## config.mk

```make
export PLATFORM = asap7
export DESIGN_NAME = onehot_stream_codec
export DESIGN_NICKNAME = d
export VERILOG_FILES = /design/src/rtl/onehot_stream_codec_pkg.sv /design/src/rtl/binary_to_onehot.sv /design/src/rtl/onehot_validity_check.sv /design/src/rtl/onehot_stream_codec.sv
export SDC_FILE = /design/constraint.sdc
export NUM_CORES = 2
export LEC_CHECK = 0
export BUFFER_PORTS_ARGS = -buffer_cell BUFx2_ASAP7_75t_R
export CORE_UTILIZATION = 54
export CORNER = BC
export CTS_CLUSTER_DIAMETER = 10
export CTS_CLUSTER_SIZE = 8
export DETAILED_ROUTE_END_ITERATION = 16
export PLACE_DENSITY_LB_ADDON = 0.15
export SETUP_SLACK_MARGIN = 10.0
export SLEW_MARGIN = 30
export SYNTH_ARGS = -nofsm -noshare
export SYNTH_HDL_FRONTEND = slang
export SYNTH_SLANG_ARGS = --single-unit
```

## constraint.sdc

```tcl
# times in ps, capacitances in fF
create_clock -name clock -period 1000 [get_ports clock]
set_input_delay 0 -clock clock [delete_from_list [all_inputs] [get_ports clock]]
set_output_delay 0 -clock clock [all_outputs]
set_load 5 [all_outputs]
```

## src/rtl/onehot_stream_codec_pkg.sv

```systemverilog
// Shared types for the one-hot stream codec: per-transfer mode and the
// occupancy states of the output/skid register pair.
package onehot_stream_codec_pkg;

   typedef enum logic {
      ENCODE = 1'b0,
      DECODE = 1'b1
   } mode_e;

   typedef enum logic [1:0] {
      EMPTY = 2'd0,
      ONE   = 2'd1,
      FULL  = 2'd2
   } state_e;

endpackage

```

## src/rtl/binary_to_onehot.sv

```systemverilog
// Binary index to one-hot vector; indices beyond the vector width yield all zeros.
module binary_to_onehot #(
   parameter int WIDTH_BINARY = 8,
   parameter int WIDTH_ONEHOT = 2**WIDTH_BINARY
) (
   input  logic [WIDTH_BINARY-1:0] index,
   output logic [WIDTH_ONEHOT-1:0] onehot
);

   always_comb begin
      onehot = '0;
      for (int i = 0; i < WIDTH_ONEHOT; i++)
         onehot[i] = (index == WIDTH_BINARY'(i));
   end

endmodule

```

## src/rtl/onehot_validity_check.sv

```systemverilog
// Combinational one-hot checker: flags zero / single-bit vectors and reports
// the position of the lowest set bit (0 when the vector is zero).
module onehot_validity_check #(
   parameter int WIDTH_ONEHOT = 256,
   parameter int WIDTH_BINARY = 8
) (
   input  logic [WIDTH_ONEHOT-1:0] vec,
   output logic                    is_onehot,
   output logic                    is_zero,
   output logic [WIDTH_BINARY-1:0] lowest_index
);

   // Scanning downward lets the lowest set bit win.
   always_comb begin
      lowest_index = '0;
      for (int i = WIDTH_ONEHOT-1; i >= 0; i--)
         if (vec[i]) lowest_index = WIDTH_BINARY'(i);
   end

   assign is_zero   = (vec == '0);
   assign is_onehot = !is_zero && ((vec & (vec - WIDTH_ONEHOT'(1))) == '0);

endmodule

```

## src/rtl/onehot_stream_codec.sv

```systemverilog
// Handshaked encode/decode between binary indices and one-hot vectors, with a
// 2-entry output/skid buffer so upstream_ready is a plain register.
module onehot_stream_codec
   import onehot_stream_codec_pkg::*;
#(
   parameter int WIDTH_BINARY      = 8,
   parameter int WIDTH_ONEHOT      = 2**WIDTH_BINARY,
   parameter int ERROR_COUNT_WIDTH = 16
) (
   input  logic                         clock,
   input  logic                         resetn,
   input  logic                         upstream_valid,
   output logic                         upstream_ready,
   input  logic                         upstream_mode,
   input  logic [WIDTH_ONEHOT-1:0]      upstream_data,
   output logic                         downstream_valid,
   input  logic                         downstream_ready,
   output logic [WIDTH_ONEHOT-1:0]      downstream_data,
   output logic                         downstream_error,
   output logic [ERROR_COUNT_WIDTH-1:0] error_count,
   input  logic                         clear_errors
);

   mode_e                   mode;
   state_e                  state;
   logic                    ready_q;
   logic [WIDTH_BINARY-1:0] enc_index;
   logic [WIDTH_ONEHOT-1:0] enc_onehot;
   logic                    enc_hi_set;
   logic                    enc_err;
   logic [WIDTH_BINARY-1:0] dec_index;
   logic [WIDTH_ONEHOT-1:0] dec_data;
   logic                    is_onehot;
   logic                    is_zero;
   logic [WIDTH_ONEHOT-1:0] conv_data;
   logic                    conv_err;
   logic [WIDTH_ONEHOT-1:0] out_data, skid_data;
   logic                    out_err, skid_err;
   logic                    accept, drain;

   assign mode = mode_e'(upstream_mode);

   // The binary field and the one-hot field may differ in width either way.
   for (genvar i = 0; i < WIDTH_BINARY; i++) begin : g_enc_idx
      if (i < WIDTH_ONEHOT) begin : g_in
         assign enc_index[i] = upstream_data[i];
      end else begin : g_pad
         assign enc_index[i] = 1'b0;
      end
   end

   if (WIDTH_ONEHOT > WIDTH_BINARY) begin : g_hi
      assign enc_hi_set = |upstream_data[WIDTH_ONEHOT-1:WIDTH_BINARY];
   end else begin : g_no_hi
      assign enc_hi_set = 1'b0;
   end

   assign enc_err = enc_hi_set || (int'(enc_index) >= WIDTH_ONEHOT);

   binary_to_onehot #(
      .WIDTH_BINARY (WIDTH_BINARY),
      .WIDTH_ONEHOT (WIDTH_ONEHOT)
   ) u_enc (
      .index  (enc_index),
      .onehot (enc_onehot)
   );

   onehot_validity_check #(
      .WIDTH_ONEHOT (WIDTH_ONEHOT),
      .WIDTH_BINARY (WIDTH_BINARY)
   ) u_chk (
      .vec          (upstream_data),
      .is_onehot    (is_onehot),
      .is_zero      (is_zero),
      .lowest_index (dec_index)
   );

   for (genvar i = 0; i < WIDTH_ONEHOT; i++) begin : g_dec_data
      if (i < WIDTH_BINARY) begin : g_in
         assign dec_data[i] = dec_index[i];
      end else begin : g_pad
         assign dec_data[i] = 1'b0;
      end
   end

   always_comb begin
      conv_data = '0;
      conv_err  = 1'b0;
      if (mode == DECODE) begin
         conv_data = dec_data;
         conv_err  = is_zero || !is_onehot;
      end else begin
         conv_data = enc_err ? '0 : enc_onehot;
         conv_err  = enc_err;
      end
   end

   assign accept = upstream_valid && ready_q;
   assign drain  = downstream_valid && downstream_ready;

   // ready_q mirrors (state != FULL) one cycle ahead so it leaves a flop directly.
   always_ff @(posedge clock) begin
      if (!resetn) begin
         state     <= EMPTY;
         ready_q   <= 1'b1;
         out_data  <= '0;
         out_err   <= 1'b0;
         skid_data <= '0;
         skid_err  <= 1'b0;
      end else begin
         case (state)
            EMPTY: if (accept) begin
               out_data <= conv_data;
               out_err  <= conv_err;
               state    <= ONE;
            end
            ONE: begin
               if (accept && drain) begin
                  out_data <= conv_data;
                  out_err  <= conv_err;
               end else if (accept) begin
                  skid_data <= conv_data;
                  skid_err  <= conv_err;
                  state     <= FULL;
                  ready_q   <= 1'b0;
               end else if (drain) begin
                  state <= EMPTY;
               end
            end
            FULL: if (drain) begin
               out_data <= skid_data;
               out_err  <= skid_err;
               state    <= ONE;
               ready_q  <= 1'b1;
            end
            default: begin
               state   <= EMPTY;
               ready_q <= 1'b1;
            end
         endcase
      end
   end

   always_ff @(posedge clock) begin
      if (!resetn)
         error_count <= '0;
      else if (clear_errors)
         error_count <= (accept && conv_err) ? ERROR_COUNT_WIDTH'(1) : '0;
      else if (accept && conv_err && (error_count != '1))
         error_count <= error_count + ERROR_COUNT_WIDTH'(1);
   end

   assign upstream_ready   = ready_q;
   assign downstream_valid = (state != EMPTY);
   assign downstream_data  = out_data;
   assign downstream_error = out_err;

endmodule
```

==> Flow_metrics.wiki <==
{| class="wikitable"
! Metric !! Value
|-
| Library cell appearing most often on the critical path || AO21x1
|-
| Worst stage delay on the critical path || 34 ps
|-
| Sequential cell area || 155 um2
|-
| Fraction of the yosys area taken by sequential cells || 33.1%
|-
| Final ANT Viol Nets || 0
|-
| Min Clock Period, post-route || 937 ps
|-
| Post-synthesis instance total || 3852
|-
| WHS Endpoint || error_count[5]
|-
| Worst clock skew || 9.13 ps
|-
| Effective utilization at floorplan || 54.6%
|-
| Post-synth net total || 4114
|-
| Number of clock sinks || 533
|-
| First drt pass iteration count || 4
|-
| Max clock buf depth || 3
|-
| Hold Crit Start || clear_errors
|-
| Placed instance area || 497 um2
|-
| # placed instances || 4382
|-
| Transition time at the pin with the least slew margin || 244 ps
|-
| Area of the placeable core || 858 um2
|-
| Worst Setup Slack, final || 62.6 ps
|-
| Ys flop type || DFFHQNx1
|-
| Buffer cell driving the clock tree root || BUFx8
|-
| Number of placed I/O pins || 537
|-
| Hold path cells || 7
|-
| Type of the tightest min-delay check || in -> reg
|-
| Number of I/O port buffers || 536
|-
| Global-route track usage on M3 || 30.1%
|-
| CP Class || in -> reg
|-
| Wire length per cell after detailed routing || 2.82 um
|-
| Library cell contributing the largest single delay on the critical path || OR5x1
|-
| #FFs+latches synth || 533
|-
| Worst setup timing slack at the placement stage || 3.51 ps
|-
| Total die area || 990 um2
|-
| M2 GRT Util || 33.7%
|-
| Number of H-tree branching levels || 3
|-
| Startpoint kind of the worst setup timing path || input pin
|-
| P per Cell Area || 4630 mW/mm2
|-
| DRC violations left || 0
|-
| Post-route clock period utilization || 93.7%
|-
| Reg-to-reg setup timing slack || 554 ps
|-
| Hold slack final || 8.08 ps
|-
| Number of buffers inserted during clock tree synthesis || 76
|-
| Maximum fanout count along the critical path || 3
|-
| Clock insertion delay at the later pin of the skew report || 76 ps
|-
| Layout area overhead || 13.2%
|-
| CP Capture Type || flop
|-
| Via Count || 37900
|-
| Antenna diode instance count || 0
|-
| Cell area after synthesis || 469 um2
|-
| Area used by multi-input combinational logic || 272 um2
|-
| Worst r2r dst || skid_data[54]
|-
| Global-route wire length before repair || 18800 um
|-
| Total Neg Setup Slack || 0 ps
|-
| Max Cap Violations || 0
|-
| Vias per inst || 8.37
|-
| Leakage power figure || 327 nW
|-
| NumNets Final || 4513
|-
| RSZ-0062 raised after global routing || no
|-
| Fraction of final layout cells sized beyond drive strength 1 || 38.2%
|-
| Largest net degree at the start of global routing || 171
|-
| Number of pins exceeding their max-slew limit in the final report || 0
|-
| Maximum clock rate || 1070 MHz
|-
| GRT Overall Usage || 14.7%
|-
| Avg Cell Area, Syn || 0.122 um2
|-
| PnR Total Power || 2.46 mW
|-
| Clock-pin transition on the worst setup and hold timing paths || 8 ps
|-
| Final hold vios || 0
|-
| Critical Path AT || 998 ps
|-
| M4 track utilization from global routing || 4.35%
|-
| Post-CTS resize count || 0
|-
| Vertical extent of the die || 31.5 um
|-
| First DRT Iteration DRCs || 1248
|-
| Total half-perimeter wirelength after legalization and detailed placement || 8590 um
|-
| Worst r2r src || state[1]
|-
| Final estimated routing congestion in global placement || 0.608
|-
| Vias in the first global route || 33300
|-
| Proportion of register bits with asynchronous set or reset after synthesis || 0%
|-
| Final std cell area, no fill || 531 um2
|-
| Number of buffers inserted by hold repair at cts || 45
|-
| Filler Cells Inserted || 4677
|-
| Warnings from Yosys || 1
|-
| Residual overflow from global routing || 0
|-
| Max-slew headroom || 23.7%
|-
| CTS tree || built
|-
| R2R cell count || 7
|-
| Final cell count without fillers || 4528
|-
| # rows || 108
|-
| Die Wd || 31.5 um
|-
| Number of setup buffers added after CTS || 0
|-
| Count of different cell masters after synthesis || 34
|-
| Core occupancy in the finished layout || 61.9%
|-
| Maximum VDD drop || 2.47 mV
|-
| Most used routing layer || M2
|-
| Result of the run || completed
|-
| Total setup violations reported at the end of the flow || 0
|-
| Wire length reported by the detailed router || 12800 um
|-
| Data required time at the worst endpoint || 1060 ps
|}
critical path: cells and delay by family:
kind            cells  cell delay, ps
compound gates     33             563
buf+inv             3              36
simple gates       17             394
cells in the mapped netlist, types with 3 or more instances:
master | count | area share, %
OAI21x1 | 8 | 0.20
AND2x2 | 129 | 2.4
OR5x1 | 34 | 0.85
NOR2x1 | 115 | 2.1
BUFx2 | 301 | 4.7
AOI21x1 | 44 | 1.1
MAJx2 | 10 | 0.28
AO222x2 | 3 | 0.11
AOI211x1 | 250 | 9.3
OR3x1 | 189 | 3.5
AO32x1 | 8 | 0.20
NAND2x1 | 540 | 10
AND4x1 | 6 | 0.13
DFFHQNx1 | 533 | 33
INVx1 | 434 | 4.0
AO221x1 | 35 | 1.1
AND3x1 | 184 | 3.4
AO21x1 | 179 | 3.3
OA21x2 | 132 | 2.9
OR2x2 | 108 | 2.0
OA211x2 | 527 | 13
AO22x1 | 9 | 0.25
OR4x1 | 62 | 1.3
power by group:
| group | leakage (nW) | total [mW] | internal (mW) | switching (mW) |
|---|---|---|---|---|
| combinational | 215 | 0.463 | 0.200 | 0.263 |
| clock | 25.1 | 1.06 | 0.680 | 0.380 |
| sequential | 87.0 | 0.934 | 0.894 | 0.0401 |
state kept, by name, summed over array words and instances, names as in the netlist:
register and cells:
downstream_data 256, downstream_error 1, error_count 16, skid_data 256
skid_err 1, state 2, upstream_ready 1
cell type report:
| type | count | share of cell area, % |
|---|---|---|
| clock buffers | 78 | 4.45 |
| clock inverters | 6 | 0.406 |
| inverters | 435 | 3.59 |
| multi-input cells | 2581 | 51.3 |
| flip-flops and latches | 533 | 29.3 |
| well taps | 271 | 1.49 |
| repair buffers | 624 | 9.50 |
layout by cell type, fill, tap and decap left out, types with 2 or more instances in the layout:
master	count
CKINVDCx12	2
AOI21x1	44
NOR2x1	115
AND2x2	129
OA21x2	132
AO22x1	9
AO21x2	2
CKINVDCx20	2
OR3x1	189
BUFx6f	14
AND4x1	6
AO221x1	35
AND5x1	2
BUFx3	13
AOI211x1	250
AO222x2	3
BUFx16f	83
NAND2x1	539
INVx1	433
DFFHQNx1	533
BUFx8	9
OR5x1	33
OR2x2	108
MAJx2	10
INVx8	2
AO21x1	178
OA211x2	527
AND3x1	184
OAI21x1	8
BUFx2	582
OR4x1	62
AO32x1	8
worst max-delay path by stage:
stage / start / end / slack [ps] / cells past startpoint
after floorplan: upstream_data[251] / downstream_data[0] / 67 / 51
after global placement: upstream_data[251] / downstream_data[0] / 3 / 52
after detailed placement: upstream_data[251] / downstream_data[0] / 4 / 52
after CTS: upstream_data[251] / downstream_data[0] / 71 / 53
after global routing: upstream_data[251] / downstream_data[0] / 49 / 53
final: upstream_data[251] / downstream_data[0] / 63 / 53
cell families (layout without fill, tap and decap cells):
kind of cell / count (synthesis) / in the layout / share of synthesized area [%]
simple gates: 1371 / 1371 / 26.0
compound gates: 1198 / 1198 / 31.7
buf+inv: 738 / 1143 / 8.79
flops: 533 / 533 / 33.1
fa+ha+maj: 10 / 10 / 0.280
xor+xnor: 2 / 2 / 0.0684
layer usage:
layer	routed length [um]	part of all wire, %	vias up
M1	-	-	14300
M2	4630	36	20500
M3	6270	49	2655
M4	1400	11	441
M5	457	3.6	2
M6	0	0	2
M7	4	0.031	-
(Power assumes the default switching activity.)
